[src/rtl/led_mode_ctrl.sv]
// Four-LED sequencer with two debounced push-buttons selecting the pattern mode
// and the step speed. It owns the step timebase and drives the LEDs directly.
module led_mode_ctrl #(
  parameter int TICK_BASE    = 12_500_000,
  parameter int DEBOUNCE_CYC = 1_000_000
) (
  input  logic       sys_clk,
  input  logic       rst_n,
  input  logic       run,
  input  logic       key_mode_n,
  input  logic       key_speed_n,
  output logic [3:0] led,
  output logic [1:0] mode,
  output logic [1:0] speed,
  output logic       step_pulse
);

  typedef enum logic [1:0] {
    MODE_LEFT   = 2'd0,
    MODE_RIGHT  = 2'd1,
    MODE_BLINK  = 2'd2,
    MODE_BOUNCE = 2'd3
  } mode_e;

  localparam int TW = $clog2(TICK_BASE);
  localparam int DW = $clog2(DEBOUNCE_CYC);
  localparam logic [TW-1:0] TICK_LAST = TW'(TICK_BASE - 1);
  localparam logic [DW-1:0] DEB_LAST  = DW'(DEBOUNCE_CYC - 1);

  localparam int KEY_MODE  = 0;
  localparam int KEY_SPEED = 1;

  // ---------------------------------------------------------------------------
  // Key path: 2-flop synchroniser and debounce counter, one lane per key.
  // ---------------------------------------------------------------------------
  logic [1:0]         raw_n;
  logic [1:0]         meta_q, meta_d;
  logic [1:0]         sync_q, sync_d;
  logic [1:0]         db_q, db_d;
  logic [1:0][DW-1:0] db_cnt_q, db_cnt_d;
  logic [1:0]         press;

  assign raw_n = {key_speed_n, key_mode_n};

  // NOTE: every variable gets a default at the top of always_comb so no path leaves it unassigned and infers a latch.
  always_comb begin
    meta_d   = raw_n;
    sync_d   = meta_q;
    db_d     = db_q;
    db_cnt_d = db_cnt_q;
    press    = '0;
    for (int k = 0; k < 2; k++) begin
      if (sync_q[k] == db_q[k]) begin
        db_cnt_d[k] = '0;
      end else if (db_cnt_q[k] == DEB_LAST) begin
        db_cnt_d[k] = '0;
        db_d[k]     = sync_q[k];
        // The levels differ here, so a released debounced level means a press.
        press[k]    = db_q[k];
      end else begin
        db_cnt_d[k] = db_cnt_q[k] + 1'b1;
      end
    end
  end

  // ---------------------------------------------------------------------------
  // Timebase and pattern state
  // ---------------------------------------------------------------------------
  mode_e       mode_q, mode_d;
  logic [1:0]  mode_nxt;
  logic [1:0]  speed_q, speed_d;
  logic [3:0]  led_q, led_d;
  logic        dir_up_q, dir_up_d;
  logic [TW-1:0] tick_cnt_q, tick_cnt_d;
  logic [2:0]  step_cnt_q, step_cnt_d;
  logic        step_pulse_q, step_pulse_d;
  logic [2:0]  div_last;
  logic        base_tick;
  logic        step;

  // Step divider is 8/4/2/1 base ticks for speed 0..3; this is div-1.
  always_comb begin
    case (speed_q)
      2'd0:    div_last = 3'd7;
      2'd1:    div_last = 3'd3;
      2'd2:    div_last = 3'd1;
      default: div_last = 3'd0;
    endcase
  end

  assign base_tick = run && (tick_cnt_q == TICK_LAST);
  assign step      = base_tick && (step_cnt_q == div_last);
  assign mode_nxt  = mode_q + 2'd1;

  always_comb begin
    mode_d       = mode_q;
    speed_d      = speed_q;
    led_d        = led_q;
    dir_up_d     = dir_up_q;
    tick_cnt_d   = tick_cnt_q;
    step_cnt_d   = step_cnt_q;
    step_pulse_d = 1'b0;

    if (run) begin
      tick_cnt_d = base_tick ? '0 : tick_cnt_q + 1'b1;
      if (base_tick) begin
        step_cnt_d = step ? 3'd0 : step_cnt_q + 3'd1;
      end
    end

    if (step) begin
      step_pulse_d = 1'b1;
      case (mode_q)
        MODE_LEFT:  led_d = {led_q[2:0], led_q[3]};
        MODE_RIGHT: led_d = {led_q[0], led_q[3:1]};
        MODE_BLINK: led_d = ~led_q;
        default: begin
          if (dir_up_q) begin
            if (led_q[3]) begin
              led_d    = 4'b0100;
              dir_up_d = 1'b0;
            end else begin
              led_d = {led_q[2:0], 1'b0};
            end
          end else if (led_q[0]) begin
            led_d    = 4'b0010;
            dir_up_d = 1'b1;
          end else begin
            led_d = {1'b0, led_q[3:1]};
          end
        end
      endcase
    end

    if (press[KEY_SPEED]) begin
      speed_d    = speed_q + 2'd1;
      step_cnt_d = 3'd0;
    end

    // A mode press overrides any coincident step and restarts the timebase.
    if (press[KEY_MODE]) begin
      mode_d       = mode_e'(mode_nxt);
      tick_cnt_d   = '0;
      step_cnt_d   = 3'd0;
      dir_up_d     = 1'b1;
      step_pulse_d = 1'b0;
      case (mode_e'(mode_nxt))
        MODE_LEFT:   led_d = 4'b0001;
        MODE_RIGHT:  led_d = 4'b1000;
        MODE_BLINK:  led_d = 4'b1111;
        default:     led_d = 4'b0001;
      endcase
    end
  end

  // NOTE: sequential state uses non-blocking assignments so every flop samples pre-edge values.
  always_ff @(posedge sys_clk or negedge rst_n) begin
    if (!rst_n) begin
      meta_q       <= '1;
      sync_q       <= '1;
      db_q         <= '1;
      db_cnt_q     <= '0;
      mode_q       <= MODE_LEFT;
      speed_q      <= 2'd1;
      led_q        <= 4'b0001;
      dir_up_q     <= 1'b1;
      tick_cnt_q   <= '0;
      step_cnt_q   <= 3'd0;
      step_pulse_q <= 1'b0;
    end else begin
      meta_q       <= meta_d;
      sync_q       <= sync_d;
      db_q         <= db_d;
      db_cnt_q     <= db_cnt_d;
      mode_q       <= mode_d;
      speed_q      <= speed_d;
      led_q        <= led_d;
      dir_up_q     <= dir_up_d;
      tick_cnt_q   <= tick_cnt_d;
      step_cnt_q   <= step_cnt_d;
      step_pulse_q <= step_pulse_d;
    end
  end

  assign led        = led_q;
  assign mode       = mode_q;
  assign speed      = speed_q;
  assign step_pulse = step_pulse_q;

endmodule

[config.mk]
export PLATFORM = asap7
export DESIGN_NAME = led_mode_ctrl
export DESIGN_NICKNAME = d
export VERILOG_FILES = /design/src/rtl/led_mode_ctrl.sv
export SDC_FILE = /design/constraint.sdc
export NUM_CORES = 1
export LEC_CHECK = 0
export ABC_AREA = 1
export BUFFER_PORTS_ARGS = -buffer_cell BUFx2_ASAP7_75t_R
export CAP_MARGIN = 20
export CORE_MARGIN = 1
export CORE_UTILIZATION = 53
export CORNER = TC
export DETAILED_ROUTE_END_ITERATION = 8
export PLACE_DENSITY_LB_ADDON = 0.3
export SETUP_SLACK_MARGIN = 10.0
export SLEW_MARGIN = 20
export SYNTH_ARGS = -nofsm -noshare
export SYNTH_HDL_FRONTEND = slang
export SYNTH_SLANG_ARGS = --single-unit
[constraint.sdc]
# times in ps, capacitances in fF
create_clock -name sys_clk -period 420 [get_ports sys_clk]
set_clock_uncertainty 20 [all_clocks]
set_input_delay 84 -clock sys_clk [delete_from_list [all_inputs] [get_ports sys_clk]]
set_output_delay 84 -clock sys_clk [all_outputs]
set_load 0.5 [all_outputs]
==> flow_summary.yaml, run 1 <==
setup_path:
  max_stage_delay_ps: 88
  slowest_stage: "DFFASRHQNx1"
  worstPathRequired_ps: 447
  crit_chain: "AND2x2, NAND3x1, INVx1, NAND2x1, NOR2x2, AOI21x1, BUFx6f, NAND2x1, OAI21x1"
  critical_path_class: "reg -> reg"
  cpMostUsedCell: "NAND2x1"
  cp_max_fo: 24
  cp_data_arrival_time_ps: 376
  start_kind: "flip-flop"
  crit_path_end_kind: "flip-flop"
cells_and_area:
  layout-drive-gt1-share_pct: 17.17
  final_nets: 769
  antennaDiodeCount: 0
  final-instance-count-excl-fill: 863
  area_delta_synth_final_pct: 10.15
  final_util_pct: 58.90
yosys:
  synth_area_per_cell_um2: 0.1298
  netlist_area_um2: 86.47
  async_flop_share_pct: 100.0
  yosysWarningCount: 1
  yosysSeqAreaShare_pct: 36.39
  yosys_most_used_dff: "DFFASRHQNx1"
  synthesis.instances: 666
  ys_types: 35
  ys_ff_latch: 83
global_routing:
  grt_pass1_wl_mm: 2.447
  grt_pass1_vias: 5337
  m4_usage_pct: 1.661
  use_m3_pct: 18.69
  grt-ovfl-total: 0
  grtUsagem2_pct: 19.41
  busiest_layer: "M2"
  grt_usage_pct: 8.639
  grt_max_degree: 44
placed_design:
  gp_congestion: 0.5717
  dp_cells: 845
  hpwl_mm: 1.114
  port_buffers: 13
drt:
  drt_first_pass_iters: 4
  ant_nets: 0
  drt_wl_total_mm: 1.436
  wl_per_cell_um: 1.664
  via_per_inst: 6.393
  first_iter_violations: 128
  via_count: 5517
  drc: 0
pwr:
  leakagePower_nw: 66.85
  vdd_drop_max_v: 0.001552
  p_per_area_mw_per_mm2: 4187
clock_network:
  path_clk_slew_ps: 28
  cts.htree.levels: 3
  cts_tree: "built"
  cts_setup_buffers: 0
  clockBufferDepth: 2
  cts_sinks: 83
  cts-root-buf: "BUFx4"
  cts_made_buffers: 9
  clk_latency_ps: 66
floorplanning:
  io-pin-count: 14
  rows: 47
  die_height_um: 14.77
  dieArea_um2: 218.2
  start_util_pct: 53.47
  core_area_um2: 161.7
  die_w_um: 14.77
sta:
  relSlewSlack_pct: 47.82
  max_freq_mhz: 2863
  finalSetupTns_ps: 0
  layout_worst_path_cycle_share_pct: 83.17
  hold_ws_ps: 11.17
  slew_violations: 0
  rsz0062_at_grt: "false"
  finalSetupViolations: 0
  hold_viol_final: 0
  worst_pin_slew_ps: 167.0
  timing.final.crit_period_ps: 349.3
hold_path:
  hold_path_class: "in -> reg"
flow_run:
  maxCapViolCount: 0
status:
  status: "complete, no violations"
[layout make-up]
cell class	instances	area, um^2
inverters	100	4.564
flip-flops and latches	83	31.46
tie cells	83	3.630
repair buffers	19	1.575
fillers	883	66.47
clock buffers	9	0.9185
well taps	94	2.741
clock inverters	7	1.327
multi-input cells	468	49.03
[synth_stat cells (all sizes together) (3+ instances only)]
cell,count,share of area [%]
OA21,11,1.3
AOI221,3,0.71
AO21,15,1.5
OAI21,25,3.4
AOI21,26,3.5
OR3,7,0.71
NOR3,7,1.5
AND2,28,2.8
OR4,5,0.59
XNOR2,4,0.74
INV,100,5.3
NAND2,121,13
OAI22,3,0.51
NOR2,120,13
BUF,14,1.6
NAND3,21,4.0
AND4,5,0.59
AOI211,4,0.81
AND3,40,4.0
XOR2,20,3.7
DFFASRHQN,83,36
[where the power goes]
group	total [mW]	internal, mW	switching, mW
clock network	0.145	0.0493	0.0953
registers	0.181	0.160	0.0211
logic	0.0728	0.0273	0.0454
[per-layer routing]
layer / routed length [um] / share of wire (%)
M4: 87 / 6.1
M3: 771 / 54
M6: 0 / 0
M7: 0 / 0
M2: 551 / 38
M5: 25 / 1.7
[worst paths after layout]
path | startpoint | endpoint | slack, ps | depth (start not counted)
max | db_cnt_q[7]$_DFF_PN0_ | tick_cnt_q[5]$_DFFE_PN0P_ | 71 | 9
min | key_mode_n | meta_q[0]$_DFF_PN1_ | 11 | 2
max reg2reg | db_cnt_q[7]$_DFF_PN0_ | tick_cnt_q[5]$_DFFE_PN0P_ | 71 | 9
min reg2reg | meta_q[0]$_DFF_PN1_ | sync_q[0]$_DFF_PN1_ | 27 | 1
max in group asynchronous | rst_n | tick_cnt_q[20]$_DFFE_PN0P_ | 265 | 2
min in group asynchronous | rst_n | tick_cnt_q[8]$_DFFE_PN0P_ | 19 | 1
[state kept, by name, indices dropped and copies added, names as in the netlist]
signal / cells
mode: 2
led: 4
sync_q: 2
speed: 2
db_cnt_q: 40
db_q: 2
step_pulse: 1
meta_q: 2
dir_up_q: 1
tick_cnt_q: 24
step_cnt_q: 3
[kinds of logic after synthesis]
logic type             after synthesis  share of synthesized area, %
XOR/XNOR                            24                         4.451
AO/OA/AOI/OAI                       88                         11.89
flip-flops                          83                         36.39
buffers and inverters              114                         6.862
other                                1                       0.05058
AND/OR/NAND/NOR                    356                         40.36
[worst max-delay path, delay by kind of cell (launching register included)]
kind	cells	cell delay, ps
compound gates	2	31
buf+inv	2	52
flops	1	88
simple gates	5	120
[cell usage in the layout (no fill, tap or decap), drive strengths merged]
master	instances
NAND2	121
NOR2	120
INV	104
DFFASRHQN	83
TIEHI	83
AND3	40
AND2	28
BUF	28
AOI21	26
OAI21	25
NAND3	21
XOR2	20
AO21	15
OA21	11
OR3	7
NOR3	7
AND4	5
OR4	5
XNOR2	4
AOI211	4
OAI22	3
AOI221	3
CKINVDC	3
OR2	2
AOI22	1
[through the flow]
stage,power [mW],instance area (um^2),worst slack [ps]
CTS,0.4008,95.25,78.59
floorplan,0.2482,90.06,94.19
global route,0.4140,95.25,63.73
detailed placement,0.2584,92.86,76.07
global placement,0.2573,92.86,80.45
finish,0.3988,95.25,70.70
[repair_timing]
action                    4_1_cts  5_1_grt
resized for setup               0        0
hold endpoints to repair        2        0
hold buffers                    2        0
Note: power is estimated with default switching activity, not from simulation.
==> inputs of run 2 (changes only) <==
clock period = 295 ps   (was 420 ps; I/O delays follow)
==> flow_summary.yaml, run 2 (synthesis gave the netlist of run 1 again) <==
cells_and_area:
  top_register: "db_cnt_q"
  layout-drive-gt1-share_pct: 32.41
  fill_cells: 839
  area_delta_synth_final_pct: 26.07
  largest_reg_flops: 40
  design_area_um2: 109.0
  antennaDiodeCount: 0
  final_common_cell: "BUFx3"
  final_cell_mix: "119 x BUFx3, 104 x NOR2x1, 102 x NAND2x1"
  final_nets: 902
placed_design:
  placed_area_um2: 102.7
  port_buffers: 13
  gp_congestion: 0.5645
  hpwl_mm: 1.258
sta:
  worst_pin_slew_ps: 92.93
  rsz0062_at_grt: "true"
  fin_ws_ps: -1.161
  hold_viol_final: 0
  layout_worst_path_cycle_share_pct: 100.4
  finalSetupViolations: 7
  finalSetupTns_ps: -4.579
  timing.final.crit_period_ps: 296.2
  slew_violations: 0
  max_freq_mhz: 3377
  relSlewSlack_pct: 70.96
global_routing:
  grt_pass1_vias: 6030
  grt-ovfl-total: 0
  grt_usage_pct: 9.795
  grt_pass1_wl_mm: 2.747
  grt_max_degree: 20
setup_path:
  r2r_start: "db_cnt_q[12]$_DFF_PN0_"
  crit_chain: "INVx1, NOR2x1, NAND3x1, INVx1, NAND2x1, NOR2x2, AOI21x1, BUFx24, NAND2x1, OAI21x1"
  cp_max_fo: 12
  path_buf_inv: 3
  worstPathRequired_ps: 323
  cp_data_arrival_time_ps: 324
  cp_top_family: "simple AND/OR/NAND/NOR gates"
  startpoint: "db_cnt_q[12]$_DFF_PN0_"
  crit_path_end_kind: "flip-flop"
  max_stage_delay_ps: 71
  critical_path_class: "reg -> reg"
  start_kind: "flip-flop"
  slowest_stage: "DFFASRHQNx1"
clock_network:
  cts-root-buf: "BUFx4"
  cts_tree: "built"
  clk_latency_ps: 66
  cts_sinks: 83
  path_clk_slew_ps: 26
  cts_made_buffers: 9
  clockBufferDepth: 2
  cts.htree.levels: 3
floorplanning:
  die_w_um: 14.77
  start_util_pct: 53.47
  rows: 47
  io-pin-count: 14
  die_height_um: 14.77
  core_area_um2: 161.7
  dieArea_um2: 218.2
status:
  status: "finished, violations left"
  violations: "setup timing"
drt:
  via_per_inst: 6.259
  wl_per_cell_um: 1.667
  drt_first_pass_iters: 4
  first_iter_violations: 86
  drt_wl_total_mm: 1.659
  ant_nets: 0
  drc: 0
  via_count: 6228
pwr:
  vdd_drop_max_v: 0.002550
  leakagePower_nw: 96.06
  p_per_area_mw_per_mm2: 5565
hold_path:
  hold_path_class: "in -> async"
flow_run:
  maxCapViolCount: 0
run 2: changes by cell type in the layout (fill, tap and decap cells not counted), moves of 7 or more:
cell     delta
BUFx3     +116
BUFx6f      +9
NAND2x1     -8
NAND2x2     +8
INVx1       -7
run 2: worst reg2reg max path, delay by kind of cell (launching register included):
family / cells / stage delay [ps]
simple gates: 5 / 86
compound gates: 2 / 32
flops: 1 / 71
buf+inv: 3 / 70
run 2: layout make-up:
class | count | area (um^2) | share of cell area (%)
multi-input combinational | 468 | 50.64 | 46.45
sequential | 83 | 31.46 | 28.86
timing repair buffer | 152 | 14.36 | 13.17
inverter | 100 | 4.695 | 4.307
tie | 83 | 3.630 | 3.330
tap | 94 | 2.741 | 2.514
clock buffer | 11 | 1.166 | 1.070
clock inverter | 4 | 0.3208 | 0.2942
run 2: final timing paths:
kind                                               to  slack [ps]  cells past startpoint
setup / recovery           tick_cnt_q[12]$_DFFE_PN0P_          -1                     10
hold / removal                    db_q[0]$_DFFE_PN1P_           5                      3
max in group asynchronous      db_cnt_q[39]$_DFF_PN0_         166                      5
min in group sys_clk              meta_q[1]$_DFF_PN1_           5                      3
hold reg to reg                   sync_q[1]$_DFF_PN1_          28                      1
setup reg to reg           tick_cnt_q[12]$_DFFE_PN0P_          -1                     10
run 2: per-stage QoR:
step           setup WS, ps  power, mW  cells  hold WS [ps]  util [%]
3_3_place_gp         -1.868     0.4012    939         28.44     63.50
5_1_grt              -10.67     0.6298    995        0.5885     67.41
6_report             -1.161     0.6067    995         4.670     67.41
3_5_place_dp         -8.156     0.4038    939         28.35     63.50
2_1_floorplan        -30.57     0.3568    748         12.33         -
4_1_cts             -0.6554     0.6067    978         2.526     66.05
run 2: power breakdown:
group	internal [mW]	switching, mW	leakage [nW]
logic	0.0751	0.0897	81.8
clock network	0.0759	0.118	1.74
registers	0.229	0.0194	12.5
total	0.380	0.227	96.1
run 2: what timing repair did:
| action | in CTS | in global routing |
|---|---|---|
| pin swaps | 18 | 25 |
| resized for setup | 14 | 11 |
| endpoints found under the setup margin | 34 | 58 |
| hold endpoints to repair | 22 | 1 |
| gates cloned | 1 | 1 |
| hold buffers | 7 | 1 |
| setup buffers | 16 | 15 |
run 2: routing by layer:
layer,global-route usage [%],routed length (um)
M4,1.624,118
M5,2.460,32
M6,0,0
M2,22.64,623
M7,0,0
M3,20.88,885
==> inputs of run 3 (changes only) <==
clock period = 380 ps   (was 295 ps; I/O delays follow)
==> flow_summary.yaml, run 3 (synthesis gave the netlist of run 1 again) <==
drt:
  via_per_inst: 6.473
  m3WireLength_um: 762
  ant_nets: 0
  dr_wl_m4_um: 96
  wl_per_cell_um: 1.642
  first_iter_violations: 136
  drt_first_pass_iters: 3
  via_count: 5612
  drc: 0
  route.layer.m2.wl_um: 545
  drt_wl_total_mm: 1.424
pwr:
  comb_power_share_pct: 18.4
  internal-power_uw: 268.1
  switching_share_pct: 39.40
  vdd_drop_max_v: 0.001997
  p_per_area_mw_per_mm2: 4638
  pwr-share-clk_pct: 36.4
  leakagePower_nw: 67.44
  pwr-share-seq_pct: 45.2
  p_sw_uw: 174.3
global_routing:
  grt_usage_pct: 8.570
  grt_max_degree: 48
  grt-ovfl-total: 0
  grt_pass1_wl_mm: 2.419
  grt_pass1_vias: 5293
cells_and_area:
  top_register: "db_cnt_q"
  area_delta_synth_final_pct: 10.32
  final_cell_mix: "110 x NOR2x1, 110 x NAND2x1, 91 x INVx1"
  final_nets: 773
  antennaDiodeCount: 0
  layout-drive-gt1-share_pct: 17.59
  largest_reg_flops: 40
sta:
  hold_viol_final: 0
  rsz0062_at_grt: "false"
  slew_violations: 0
  finalSetupViolations: 0
  relSlewSlack_pct: 39.20
  timing.final.crit_period_ps: 343.6
  worst_pin_slew_ps: 194.6
  max_freq_mhz: 2910
  layout_worst_path_cycle_share_pct: 90.43
  fin_ws_ps: 36.37
  finalSetupTns_ps: 0
  hold_ws_ps: 5.029
status:
  status: "complete, no violations"
placed_design:
  pre_cts_ws_ps: 41.39
  gp_congestion: 0.5738
  port_buffers: 13
  hpwl_mm: 1.091
setup_path:
  reg2reg_to: "tick_cnt_q[10]$_DFFE_PN0P_"
  crit_path_end_kind: "flip-flop"
  cp_data_arrival_time_ps: 370
  rrSetupSlack_ps: 36
  critical_path_class: "reg -> reg"
  r2r_start: "db_cnt_q[7]$_DFF_PN0_"
  r2r.worst_path.cells: 9
  worstPathRequired_ps: 406
  cp_max_fo: 24
  start_kind: "flip-flop"
clock_network:
  clk_latency_ps: 66
  clockBufferDepth: 2
  post_cts_resized: 0
  cts-root-buf: "BUFx4"
  cts_made_buffers: 9
  path_clk_slew_ps: 28
  cts.htree.levels: 3
  cts_sinks: 83
  cts_tree: "built"
flow_run:
  maxCapViolCount: 0
hold_path:
  hold_path_class: "in -> async"
floorplanning:
  dieArea_um2: 218.2
  core_area_um2: 161.7
  die_height_um: 14.77
  rows: 47
  die_w_um: 14.77
  io-pin-count: 14
  start_util_pct: 53.47
run 3: power groups by stage:
stage	Sequential, mW	Clock, mW	Combinational, mW
2_1_floorplan	0.198	0	0.0764
3_3_place_gp	0.205	0	0.0794
3_5_place_dp	0.206	0	0.0802
4_1_cts	0.200	0.163	0.0808
5_1_grt	0.201	0.171	0.0866
6_report	0.200	0.161	0.0814
run 3: how the worst max path moves through the flow:
stage / from / to / slack (ps)
after floorplan: db_cnt_q[15]$_DFF_PN0_ / tick_cnt_q[13]$_DFFE_PN0P_ / 54
after global placement: db_cnt_q[7]$_DFF_PN0_ / tick_cnt_q[12]$_DFFE_PN0P_ / 46
after detailed placement: run / step_cnt_q[2]$_DFFE_PN0P_ / 41
after CTS: db_cnt_q[15]$_DFF_PN0_ / tick_cnt_q[10]$_DFFE_PN0P_ / 42
after global routing: db_cnt_q[15]$_DFF_PN0_ / tick_cnt_q[10]$_DFFE_PN0P_ / 18
final: db_cnt_q[7]$_DFF_PN0_ / tick_cnt_q[10]$_DFFE_PN0P_ / 36
run 3: per-stage QoR:
stage | power [mW] | cell area (um^2) | std cells | util, %
after floorplan | 0.2743 | 90.06 | 748 | -
after global placement | 0.2849 | 93.04 | 847 | 57.53
after detailed placement | 0.2858 | 93.04 | 847 | 57.53
after CTS | 0.4437 | 95.25 | 865 | 58.90
after global routing | 0.4588 | 95.40 | 867 | 58.99
final | 0.4425 | 95.40 | 867 | 58.99
run 3: per-layer routing:
| layer | GRT usage (%) | vias up | share of wire, % |
|---|---|---|---|
| M7 | 0 | - | 0 |
| M6 | 0 | 0 | 0 |
| M5 | 1.653 | 0 | 1.4 |
| M4 | 2.049 | 21 | 6.7 |
| M3 | 18.34 | 240 | 54 |
| M2 | 19.56 | 3149 | 38 |
| M1 | - | 2202 | - |
run 3: final cells by class:
type	count	area, um^2
Multi-Input combinational cell	468	49.03
Tie cell	83	3.630
Fill cell	865	66.32
Clock inverter	6	0.9769
Clock buffer	10	1.094
Sequential cell	83	31.46
Inverter	100	4.564
Timing Repair Buffer	23	1.895
Tap cell	94	2.741
run 3: critical path, stage by stage, from the launching register on:
cell and delay [ps]:
DFFASRHQNx1 88, AND2x2 36, NAND3x1 20, INVx1 14, NAND2x1 18, NOR2x2 25, AOI21x1 20, BUFx6f 40
NAND2x1 20, OAI21x1 10
run 3: repair_timing:
item,4_1_cts,5_1_grt
hold endpoints to repair,2,2
setup buffers,0,0
hold buffers,2,2
